## src/rtl/ifu_prefetch.sv

```systemverilog
// Purpose: pipelined instruction fetch with in-order memory port and DEPTH-entry prefetch queue.
// Latency: request accepted in cycle t, response in cycle t+k -> instruction at the queue head from cycle t+k+1.
// Backpressure: a request issues only while queued + in-flight < DEPTH; DECODE stalls the head with ir_ready=0.
module ifu_prefetch #(
    parameter int              XLEN     = 32,
    parameter int              ILEN     = 32,
    parameter int              DEPTH    = 4,
    parameter logic [XLEN-1:0] RESET_PC = '0,
    parameter int              PC_STEP  = 4
) (
    input  logic            clk,
    input  logic            reset,
    input  logic            redirect_valid,
    input  logic [XLEN-1:0] redirect_pc,
    output logic            mem_req_valid,
    output logic [XLEN-1:0] mem_req_addr,
    input  logic            mem_req_ready,
    input  logic            mem_rsp_valid,
    input  logic [ILEN-1:0] mem_rsp_data,
    output logic            ir_valid,
    output logic [ILEN-1:0] ir,
    output logic [XLEN-1:0] ir_pc,
    input  logic            ir_ready
);

    localparam int CW = $clog2(DEPTH) + 1;
    localparam int PW = $clog2(DEPTH);

    logic [XLEN-1:0] r_fetch_pc;
    logic [XLEN-1:0] r_rsp_pc;
    logic [CW-1:0]   r_count;
    logic [CW-1:0]   r_outstanding;
    logic [CW-1:0]   r_discard;
    logic [PW-1:0]   r_head;
    logic [PW-1:0]   r_tail;
    logic [XLEN-1:0] r_q_pc  [DEPTH];
    logic [ILEN-1:0] r_q_dat [DEPTH];

    logic [CW:0]     w_occupancy;
    logic            w_req_vld;
    logic            w_req_fire;
    logic            w_rsp_fire;
    logic            w_push;
    logic            w_pop;

    // Queued plus in-flight words bound the queue, so an accepted request always has a slot.
    assign w_occupancy = {1'b0, r_count} + {1'b0, r_outstanding};
    // Held low while reset is asserted so the port is quiet during an asynchronous reset.
    assign w_req_vld   = !reset && !redirect_valid && (w_occupancy < (CW+1)'(DEPTH));
    assign w_req_fire  = w_req_vld && mem_req_ready;
    // A response with nothing in flight is spurious and ignored.
    assign w_rsp_fire  = mem_rsp_valid && (r_outstanding != '0);
    // Stale words (issued before a redirect) are dropped; a redirect flushes anyway.
    assign w_push      = w_rsp_fire && (r_discard == '0) && !redirect_valid;
    assign w_pop       = (r_count != '0) && ir_ready && !redirect_valid;

    assign mem_req_valid = w_req_vld;
    assign mem_req_addr  = r_fetch_pc;
    assign ir_valid      = (r_count != '0);
    assign ir            = ir_valid ? r_q_dat[r_head] : '0;
    assign ir_pc         = ir_valid ? r_q_pc[r_head]  : '0;

    // Fetch and response PCs: redirect reloads both, otherwise each advances on its own fire.
    always_ff @(posedge clk or posedge reset) begin
        if (reset) begin
            r_fetch_pc <= RESET_PC;
            r_rsp_pc   <= RESET_PC;
        end else if (redirect_valid) begin
            r_fetch_pc <= redirect_pc;
            r_rsp_pc   <= redirect_pc;
        end else begin
            if (w_req_fire) r_fetch_pc <= r_fetch_pc + XLEN'(PC_STEP);
            if (w_push)     r_rsp_pc   <= r_rsp_pc + XLEN'(PC_STEP);
        end
    end

    // In-flight and stale-response counters; on redirect every word still in flight becomes stale.
    always_ff @(posedge clk or posedge reset) begin
        if (reset) begin
            r_outstanding <= '0;
            r_discard     <= '0;
        end else begin
            r_outstanding <= r_outstanding + CW'(w_req_fire) - CW'(w_rsp_fire);
            if (redirect_valid)
                r_discard <= r_outstanding - CW'(w_rsp_fire);
            else if (w_rsp_fire && (r_discard != '0))
                r_discard <= r_discard - CW'(1);
        end
    end

    // Queue occupancy and ring pointers; redirect empties the queue.
    always_ff @(posedge clk or posedge reset) begin
        if (reset) begin
            r_count <= '0;
            r_head  <= '0;
            r_tail  <= '0;
        end else if (redirect_valid) begin
            r_count <= '0;
            r_head  <= '0;
            r_tail  <= '0;
        end else begin
            r_count <= r_count + CW'(w_push) - CW'(w_pop);
            if (w_push) r_tail <= r_tail + PW'(1);
            if (w_pop)  r_head <= r_head + PW'(1);
        end
    end

    // Queue storage; contents are only meaningful below r_count so no reset is needed.
    always_ff @(posedge clk) begin
        if (w_push) begin
            r_q_pc[r_tail]  <= r_rsp_pc;
            r_q_dat[r_tail] <= mem_rsp_data;
        end
    end

endmodule

```

## config.mk

```make
export PLATFORM = asap7
export DESIGN_NAME = ifu_prefetch
export DESIGN_NICKNAME = d
export VERILOG_FILES = /design/src/rtl/ifu_prefetch.sv
export SDC_FILE = /design/constraint.sdc
export NUM_CORES = 1
export LEC_CHECK = 0
export BUFFER_PORTS_ARGS = -buffer_cell BUFx2_ASAP7_75t_R
export CORE_MARGIN = 3
export CORE_UTILIZATION = 38
export CORNER = BC
export DETAILED_ROUTE_END_ITERATION = 12
export GPL_TIMING_DRIVEN = 0
export SLEW_MARGIN = 40
export SYNTH_ARGS = -nofsm -noshare
export SYNTH_HDL_FRONTEND = slang
export SYNTH_SLANG_ARGS = --single-unit
```

## constraint.sdc

```tcl
# times in ps, capacitances in fF
create_clock -name clk -period 440 [get_ports clk]
set_input_delay 22 -clock clk [delete_from_list [all_inputs] [get_ports clk]]
set_output_delay 22 -clock clk [all_outputs]
set_load 0.5 [all_outputs]
```

==> impl_metrics.env, run 1 <==
export IMPL_outcome="finished, final reports clean"
export IMPL_r2r_start="r_outstanding[1]"
export IMPL_pre_cts_ws_ps=156.3
export IMPL_worstPathMaxFanout=10
export IMPL_start_util=0.3843
export IMPL_syn_area_sq_um=239.2
export IMPL_cts_buffer_depth=3
export IMPL_grt_pass1_vias=16823
export IMPL_finClkSkew_ps=7.314
export IMPL_post_cts_setup_buffers=0
export IMPL_gp_congestion=0.5593
export IMPL_drcViolationCount=0
export IMPL_worstSetupStartpointType="register"
export IMPL_row_count=92
export IMPL_grt_overflow=0
export IMPL_slowest_delay_ps=41
export IMPL_clk_pin_slew_ps=18
export IMPL_nets=2428
export IMPL_clock_fmax_ghz=3.394
export IMPL_die_w_microns=31.09
export IMPL_synthFlopType="DFFHQNx1"
export IMPL_setup_slack_ps=145.3
export IMPL_io_buffer_count=164
export IMPL_drt_wirelength_per_cell_microns=2.553
export IMPL_maxSlewViolCount=0
export IMPL_drt_iter0_drc=329
export IMPL_cts_sinks=331
export IMPL_path_cells="BUFx2 > BUFx2 > BUFx2 > NAND2x1 > OA211x2 > OA21x2 > BUFx2"
export IMPL_synth_cell_type_count=38
export IMPL_tritoncts="done"
export IMPL_insertedDiodeCount=0
export IMPL_synth_yosys_seq_area_share=0.4309
export IMPL_cap_violations=0
export IMPL_wirelength_m2_microns=2503
export IMPL_post_dp_cell_area_sq_um=260.4
export IMPL_cts_made_buffers=19
export IMPL_grt_setup_unrepaired="no"
export IMPL_ys_warn_count=1
export IMPL_p_leak_nw=186.3
export IMPL_fin_crit_sh=0.6697
export IMPL_ys_ff_latch=331
export IMPL_core_sq_um=622.4
export IMPL_power_density_nw_per_um2=15550
export IMPL_track_usage=0.07857
export IMPL_crit_cells=7
export IMPL_hold_class="in -> reg"
export IMPL_critPathSlowestCell="DFFASRHQNx1"
export IMPL_final_cell_area_sq_um=287.0
export IMPL_via_per_inst=7.222
export IMPL_root_buffer="BUFx8"
export IMPL_dr_wl_m3_microns=3142
export IMPL_num_vias=18437
export IMPL_drt_antenna_violating_nets=0
export IMPL_path_class="reg -> out"
export IMPL_critPathMostFrequentCell="BUFx2"
export IMPL_total_power_mw=4.463
export IMPL_drt_wl_total_microns=6519
export IMPL_cp_arrival_ps=273
export IMPL_final_cell_count_no_fill=2553
export IMPL_whs_ps=2.909
export IMPL_fin_util=0.4612
export IMPL_reg2regPathDepth=9
export IMPL_drtPass1Iterations=4
export IMPL_startpoint="r_head[0]"
export IMPL_hold_violations=0
export IMPL_crit_end="ir_pc[22]"
export IMPL_synthToLayoutAreaGrowth_pct=20.00
export IMPL_synth_avg_cell_area_sq_um=0.1299
export IMPL_syn_inst=1841
export IMPL_relSlewSlack=0.7437
export IMPL_r2r_slack_ps=155
export IMPL_cp_end_kind="output pin"
export IMPL_tightest_slew_ps=82.03
export IMPL_io_pins=168
export IMPL_insertion_delay_ps=70
export IMPL_tns_ps=0
export IMPL_hp_start="redirect_pc[22]"
export IMPL_fillers=3172
export IMPL_dieArea_sq_um=966.5
export IMPL_r2r_end="r_count[2]"
export IMPL_setup_viol=0
export IMPL_grt_pass1_wl_microns=9719
export IMPL_crit_buf_inv=4
export IMPL_cp_data_required_time_ps=418
export IMPL_async_flop_share=0.2266
export IMPL_wl_m4_microns=724
export IMPL_grt_max_degree=38
export IMPL_path_delay_family="buffers and inverters"
export IMPL_drive_gt1_frac=0.4622
export IMPL_h_tree_depth=1
export IMPL_dp_hpwl_microns=4682
export IMPL_min_period_ps=294.7
export IMPL_die_y_microns=31.09
export IMPL_vdd_ir_drop_max_v=0.004806
export IMPL_dp_cells=2265
-- synth_stat cells (21+ instances only) --
library cell,n,area share
DFFASRHQNx1,75,0.12
OR4x1,21,0.0090
AND2x2,149,0.054
INVx1,184,0.034
BUFx2,135,0.041
DFFHQNx1,256,0.31
NAND2x1,219,0.080
AO21x1,192,0.070
AOI21x1,51,0.025
OA21x2,144,0.061
OA211x2,133,0.065
OR3x1,33,0.012
NOR2x1,81,0.030
-- timing repair --
item | 4_1_cts | 5_1_grt
resized for setup | 0 | 0
hold buffers | 253 | 1
endpoints found under the hold margin | 231 | 1
-- how the worst min path moves through the flow --
stage	endpoint	cells after the start
floorplan	r_rsp_pc[27]	2
global placement	r_q_pc[2][21]	1
detailed placement	r_outstanding[2]	2
CTS	mem_req_addr[9]	5
global route	r_rsp_pc[22]	5
finish	r_rsp_pc[22]	5
-- worst reg2reg max path, delay by kind of cell (launching register included) --
kind	cells	stage delay (ps)
flip-flops	1	57
XOR/XNOR	2	50
adder cells (fa/ha/maj)	1	19
AND/OR/NAND/NOR	4	99
buffers and inverters	2	47
-- layout by cell type, fill, tap and decap left out, drive strengths merged, types with 33 or more instances in the layout --
master	n
OR3	33
OA211	133
NOR2	81
TIEHI	75
NAND2	219
AOI21	51
INV	190
DFFASRHQN	75
OA21	144
DFFHQN	256
AO21	192
AND2	149
BUF	604
-- layout make-up --
type	instances	area [sq um]	share of cell area
Tap cell	184	5.365	0.01869
Buffer	157	11.88	0.04140
Clock buffer	27	7.159	0.02494
Sequential cell	331	103.1	0.3591
Inverter	184	8.077	0.02814
Multi-Input combinational cell	1168	116.1	0.4046
Timing Repair Buffer	420	31.11	0.1084
Clock inverter	7	0.9331	0.003251
Tie cell	75	3.281	0.01143
-- routing by layer --
layer / global-route usage / vias to the layer above / share of wire
M1: - / 7057 / -
M2: 0.1771 / 10299 / 0.38
M3: 0.1630 / 988 / 0.48
M4: 0.02892 / 93 / 0.11
M5: 0.01106 / 0 / 0.023
M6: 0 / 0 / 0
M7: 0 / - / 0
-- logic make-up (layout without fill, tap and decap cells) --
family                     after synthesis  after routing  share of synthesized area
AOI/OAI and AO/OA                      568            568                     0.2483
xor gates and xnor gates                33             33                    0.02213
adders and majority gates                3              3                   0.002255
buffers and inverters                  341            795                    0.08332
DFF                                    331            331                     0.4309
other                                    1             75                  0.0001829
and+or+nand+nor                        564            564                     0.2129
-- power by group --
part / switching (mW) / internal, mW / total [mW]
Sequential: 0.189 / 1.54 / 1.73
Combinational: 0.806 / 1.03 / 1.84
Clock: 0.430 / 0.470 / 0.900
-- registers in the layout, indices dropped and copies added (netlist names), 3 cells and up --
name,count
r_count,3
r_q_dat,128
r_outstanding,3
mem_req_addr,31
r_q_pc,128
r_discard,3
r_rsp_pc,31
(Power assumes the default switching activity.)
==> run 2, diff against run 1 <==
- clock period: 440 -> 270 ps (I/O delays scaled with it)
==> run 2 against run 1 <==
  * Final area grew 1.7%
  * Combinational power is 67% higher
  * Register-to-register slack worse by 150 ps
  * Total power increased by 65%
  * Critical path depth increased by 2
  * Global-route usage increased by 0.051 points
  * Sequential share of layout area down 0.60 points
  * Sequential power increased by 62%
  * Clock skew grew 0.23 ps
  * Non-clock buffer count increased by 53
  * Clock power is 63% higher
  * Clock-buffer cell count is the same
==> impl_metrics.env, run 2 (synthesized netlist as in run 1, its figures left out) <==
export IMPL_outcome="finished, final reports clean"
export IMPL_top_regs="r_q_dat x128, r_q_pc x128"
export IMPL_cp_end_kind="register"
export IMPL_num_vias=18794
export IMPL_tightest_slew_ps=82.31
export IMPL_io_pins=168
export IMPL_post_dp_cell_area_sq_um=260.4
export IMPL_drt_iter0_drc=333
export IMPL_setup_slack_ps=6.903
export IMPL_drcViolationCount=0
export IMPL_final_cell_area_sq_um=291.9
export IMPL_synthToLayoutAreaGrowth_pct=22.02
export IMPL_setup_viol=0
export IMPL_drt_antenna_violating_nets=0
export IMPL_grt_pass1_wl_microns=9797
export IMPL_cts_sinks=331
export IMPL_vdd_ir_drop_max_v=0.007867
export IMPL_critPathSlowestCell="DFFASRHQNx1"
export IMPL_insertion_delay_ps=70
export IMPL_drtPass1Iterations=4
export IMPL_p_leak_nw=190.8
export IMPL_tns_ps=0
export IMPL_die_y_microns=31.09
export IMPL_clk_pin_slew_ps=16
export IMPL_layout_commonest_cell="BUFx2"
export IMPL_drt_wirelength_per_cell_microns=2.520
export IMPL_insertedDiodeCount=0
export IMPL_finClkSkew_ps=7.548
export IMPL_critPathMostFrequentCell="BUFx3"
export IMPL_relSlewSlack=0.7428
export IMPL_grt_overflow=0
export IMPL_wl_m4_microns=747
export IMPL_dieArea_sq_um=966.5
export IMPL_path_class="reg -> reg"
export IMPL_io_buffer_count=164
export IMPL_gp_congestion=0.5593
export IMPL_dp_hpwl_microns=4682
export IMPL_maxSlewViolCount=0
export IMPL_wirelength_m2_microns=2491
export IMPL_fin_util=0.4690
export IMPL_tritoncts="done"
export IMPL_core_sq_um=622.4
export IMPL_cts_made_buffers=19
export IMPL_power_density_nw_per_um2=25210
export IMPL_dr_wl_m3_microns=3182
export IMPL_mostFrequentLayoutCells="BUFx2 (573), DFFHQNx1 (256), NAND2x1 (219), AO21x1 (192), INVx1 (183)"
export IMPL_cp_data_required_time_ps=325
export IMPL_cts_buffer_depth=3
export IMPL_h_tree_depth=1
export IMPL_grt_pass1_vias=17096
export IMPL_cap_violations=0
export IMPL_path_cells="BUFx3 > OA31x2 > OA211x2 > BUFx3 > AND2x2 > XNOR2x2 > OR2x2 > FAx1 > MAJx2"
export IMPL_pre_cts_ws_ps=-13.69
export IMPL_clock_fmax_ghz=3.801
export IMPL_hold_class="in -> reg"
export IMPL_drt_wl_total_microns=6567
export IMPL_track_usage=0.07908
export IMPL_root_buffer="BUFx8"
export IMPL_start_util=0.3843
export IMPL_min_period_ps=263.1
export IMPL_hold_violations=0
export IMPL_fin_crit_sh=0.9744
export IMPL_grt_max_degree=38
export IMPL_slowest_delay_ps=52
export IMPL_row_count=92
export IMPL_via_per_inst=7.212
export IMPL_die_w_microns=31.09
export IMPL_total_power_mw=7.357
export IMPL_nets=2481
export IMPL_drive_gt1_frac=0.4740
export IMPL_worstSetupStartpointType="register"
export IMPL_cp_arrival_ps=318
export IMPL_worstPathMaxFanout=10
-- run 2: changes by cell type in the layout (fill, tap and decap cells not counted), sizes merged --
cell / before / now
BUF: 604 / 657
-- run 2: layout make-up --
class | instances | area [sq um]
buffer | 156 | 12.63
clock buffer | 27 | 7.159
clock inverter | 7 | 0.9331
fill | 3171 | 330.5
inverter | 184 | 8.077
multi-input combinational | 1168 | 116.1
sequential | 331 | 103.1
tap | 184 | 5.365
tie | 75 | 3.281
timing repair buffer | 474 | 35.21
-- run 2: final timing paths --
path / startpoint / endpoint / slack, ps / cells past startpoint
setup / recovery: r_outstanding[1] / r_outstanding[2] / 7 / 9
hold / removal: ir_ready / r_head[0] / 3 / 6
setup reg to reg: r_outstanding[1] / r_outstanding[2] / 7 / 9
hold reg to reg: r_q_pc[2][21] / r_q_pc[2][21] / 36 / 1
max in group asynchronous: reset / r_rsp_pc[4] / 216 / 8
min in group asynchronous: reset / r_discard[2] / 6 / 7
-- run 2: what timing repair did --
| action | in CTS | in global routing |
|---|---|---|
| setup endpoints to repair | 65 | 74 |
| hold endpoints to repair | 234 | 0 |
| hold buffers | 301 | 0 |
| pin swaps | 2 | 1 |
| gates resized for setup | 20 | 23 |
| setup buffers | 6 | 1 |
-- run 2: power by group --
part	internal [mW]	switching, mW	leakage [nW]
clock network	0.766	0.700	7.68
registers	2.50	0.302	47.2
logic	1.75	1.34	136
-- run 2: critical path: cells and delay by family, from the launching register on --
family          cells  cell delay (ps)
compound gates      2               39
xor+xnor            1               30
fa+ha+maj           2               37
buf+inv             2               37
flops               1               52
simple gates        2               47
-- run 2: through the flow --
| stage | hold WS (ps) | std cells |
|---|---|---|
| after global routing | 2.295 | 2606 |
| after global placement | 29.80 | 2263 |
| after CTS | 1.624 | 2605 |
| after floorplan | 13.98 | 1915 |
| after detailed placement | 25.39 | 2265 |
| final | 2.782 | 2606 |
-- run 2: per-layer routing --
layer / part of all wire / up-vias / GRT usage
M7: 0 / - / 0
M6: 0 / 0 / 0
M5: 0.022 / 0 / 0.01061
M4: 0.11 / 95 / 0.02860
M3: 0.48 / 1075 / 0.1647
M2: 0.38 / 10461 / 0.1784
M1: - / 7163 / -
==> run 3, diff against run 2 <==
- ABC_AREA: default -> 1
==> run 3 against run 2 <==
  * Synthesized area up 2.1%
  * Non-clock buffer count fell by 48
  * Sequential cell count unchanged
  * Clock-buffer cell count rose by 3
  * Final area up 1.6%
  * Sequential power up 3%
  * Synthesized cell count increased by 0.60%
  * Combinational power up 3%
  * Routed wire length up 1.7%
  * Sequential share of layout area shrank 0.56 points
  * Cell count increased by 1.5%
  * Largest power group unchanged
==> impl_metrics.env, run 3 <==
export IMPL_io_buffer_count=167
export IMPL_ys_ff_latch=331
export IMPL_die_y_microns=31.35
export IMPL_maxSlewViolCount=0
export IMPL_hold_violations=0
export IMPL_synthFlopType="DFFHQNx1"
export IMPL_async_flop_share=0.2266
export IMPL_synth_top_area_share=0.3056
export IMPL_relSlewSlack=0.7737
export IMPL_cts_sinks=331
export IMPL_worstPathMaxFanout=10
export IMPL_p_leak_nw=183.0
export IMPL_syn_inst=1852
export IMPL_root_buffer="BUFx8"
export IMPL_clock_fmax_ghz=3.794
export IMPL_final_cell_count_no_fill=2645
export IMPL_power_density_nw_per_um2=25500
export IMPL_mostFrequentLayoutCells="BUFx2 (530), AO21x1 (325), NAND2x1 (283), DFFHQNx1 (256), OA21x2 (248)"
export IMPL_synth_yosys_seq_area_share=0.4220
export IMPL_syn_area_sq_um=244.3
export IMPL_h_tree_depth=1
export IMPL_ys_warn_count=1
export IMPL_hold_class="in -> async"
export IMPL_drt_iter0_drc=249
export IMPL_insertion_delay_ps=69
export IMPL_tightest_slew_ps=72.40
export IMPL_setup_viol=0
export IMPL_min_period_ps=263.6
export IMPL_insertedDiodeCount=0
export IMPL_core_sq_um=635.9
export IMPL_grt_max_degree=77
export IMPL_synth_common_cells="AO21x1 (325), NAND2x1 (283), DFFHQNx1 (256)"
export IMPL_synth_avg_cell_area_sq_um=0.1319
export IMPL_yosys_area_top_type="DFFHQNx1"
export IMPL_vdd_ir_drop_max_v=0.008271
export IMPL_track_usage=0.07816
export IMPL_grt_pass1_vias=17312
export IMPL_drive_gt1_frac=0.3997
export IMPL_cp_data_required_time_ps=328
export IMPL_grt_pass1_wl_microns=9927
export IMPL_drcViolationCount=0
export IMPL_fillers=3291
export IMPL_dp_cells=2326
export IMPL_drt_antenna_violating_nets=0
export IMPL_num_vias=18817
export IMPL_io_pins=168
export IMPL_grt_overflow=0
export IMPL_cts_buffer_depth=3
export IMPL_drt_wirelength_per_cell_microns=2.526
export IMPL_drt_wl_total_microns=6681
export IMPL_drtPass1Iterations=4
export IMPL_cp_arrival_ps=322
export IMPL_nets=2472
export IMPL_cap_violations=0
export IMPL_final_cell_area_sq_um=296.6
export IMPL_finClkSkew_ps=7.207
export IMPL_clk_pin_slew_ps=15
export IMPL_tritoncts="done"
export IMPL_cp_end_kind="register"
export IMPL_tns_ps=0
export IMPL_top_regs="r_q_dat x128, r_q_pc x128"
export IMPL_path_class="reg -> reg"
export IMPL_synth_cell_type_count=35
export IMPL_worstSetupStartpointType="register"
export IMPL_via_per_inst=7.114
export IMPL_dp_hpwl_microns=4836
export IMPL_start_util=0.3841
export IMPL_fin_crit_sh=0.9762
export IMPL_synth_most_common_cell="AO21x1"
export IMPL_row_count=93
export IMPL_grt_setup_unrepaired="no"
export IMPL_synthToLayoutAreaGrowth_pct=21.44
export IMPL_dieArea_sq_um=983.0
export IMPL_gp_congestion=0.5621
export IMPL_synth_area_top_cells="DFFHQNx1 (31%), AO21x1 (12%), DFFASRHQNx1 (12%), OA21x2 (10%), NAND2x1 (10%)"
export IMPL_post_dp_cell_area_sq_um=266.5
export IMPL_layout_commonest_cell="BUFx2"
export IMPL_cts_made_buffers=19
export IMPL_outcome="finished, final reports clean"
export IMPL_die_w_microns=31.35
run 3: cell types whose count changed in the layout (fill, tap and decap cells not counted), moves of 64 or more:
cell | before | now
AO21x1 | 192 | 325
OA211x2 | 133 | 0
OA21x2 | 144 | 248
AND2x2 | 149 | 51
INVx1 | 183 | 107
OAI21x1 | 14 | 88
NAND2x1 | 219 | 283
run 3: metrics by stage:
stage / setup slack (ps) / total power, mW / utilization / hold WS [ps]
6_report: 6.425 / 7.565 / 0.4664 / 3.645
5_1_grt: 0.08740 / 7.817 / 0.4664 / 1.254
4_1_cts: 0.8085 / 7.597 / 0.4648 / 0.5133
3_5_place_dp: -16.57 / 5.970 / 0.4191 / 28.00
3_3_place_gp: -16.56 / 5.943 / 0.4191 / 28.10
2_1_floorplan: 29.64 / 5.199 / - / 14.84
run 3: routing by layer:
metal	global-route usage	up-vias	wire length, microns	share of wire
M1	-	7197	-	-
M2	0.1801	10647	2671	0.40
M3	0.1610	889	3231	0.48
M4	0.02761	84	671	0.10
M5	0.008781	0	106	0.016
M6	0	0	0	0
M7	0	-	0	0
run 3: cell type report:
class	instances	area, sq um	area share
multi-input combinational	1273	125.3	0.4223
buffer	129	10.92	0.03682
clock buffer	30	7.873	0.02654
inverter	118	5.351	0.01804
tie	75	3.281	0.01106
tap	233	6.794	0.02291
sequential	331	103.1	0.3475
timing repair buffer	453	33.58	0.1132
clock inverter	3	0.4666	0.001573
run 3: timing repair:
item	4_1_cts	5_1_grt
pin swaps	1	0
hold endpoints to repair	273	22
setup buffers	3	1
gates cloned	0	0
hold buffers	278	2
endpoints found under the setup margin	60	60
resized for setup	13	7
run 3: worst paths after layout:
check,slack (ps),cells past startpoint,to,start
max,6,10,r_q_dat[2][18],r_outstanding[0]
min,4,6,r_outstanding[1],reset
max reg2reg,6,10,r_q_dat[2][18],r_outstanding[0]
min reg2reg,40,1,r_discard[0],r_discard[0]
max in group asynchronous,200,7,r_rsp_pc[25],reset
min in group clk,4,5,r_q_dat[0][1],mem_rsp_data[1]
run 3: report_power, final:
part	switching [mW]	internal, mW	leakage, nW	total (mW)
sequential	0.334	2.56	42.3	2.89
combinational	1.54	1.63	133	3.17
clock	0.678	0.825	8.00	1.50
run 3: cell families (layout without fill, tap and decap cells):
| kind of cell | Yosys count | after routing | synth area share |
|---|---|---|---|
| compound gates | 774 | 774 | 0.3165 |
| simple gates | 471 | 471 | 0.1777 |
| flops | 331 | 331 | 0.4220 |
| buf+inv | 247 | 733 | 0.06494 |
| xor+xnor | 25 | 25 | 0.01641 |
| fa+ha+maj | 3 | 3 | 0.002209 |
| other cells | 1 | 75 | 0.0001791 |
run 3: critical path: stages, from the launching register on:
cell and delay [ps]:
DFFASRHQNx1 54, INVx2 14, OAI21x1 24, INVx2 16, NAND2x2 21, NOR2x2 20, NAND2x2 18, BUFx6f 20
BUFx3 23, OA21x2 19, BUFx2 12
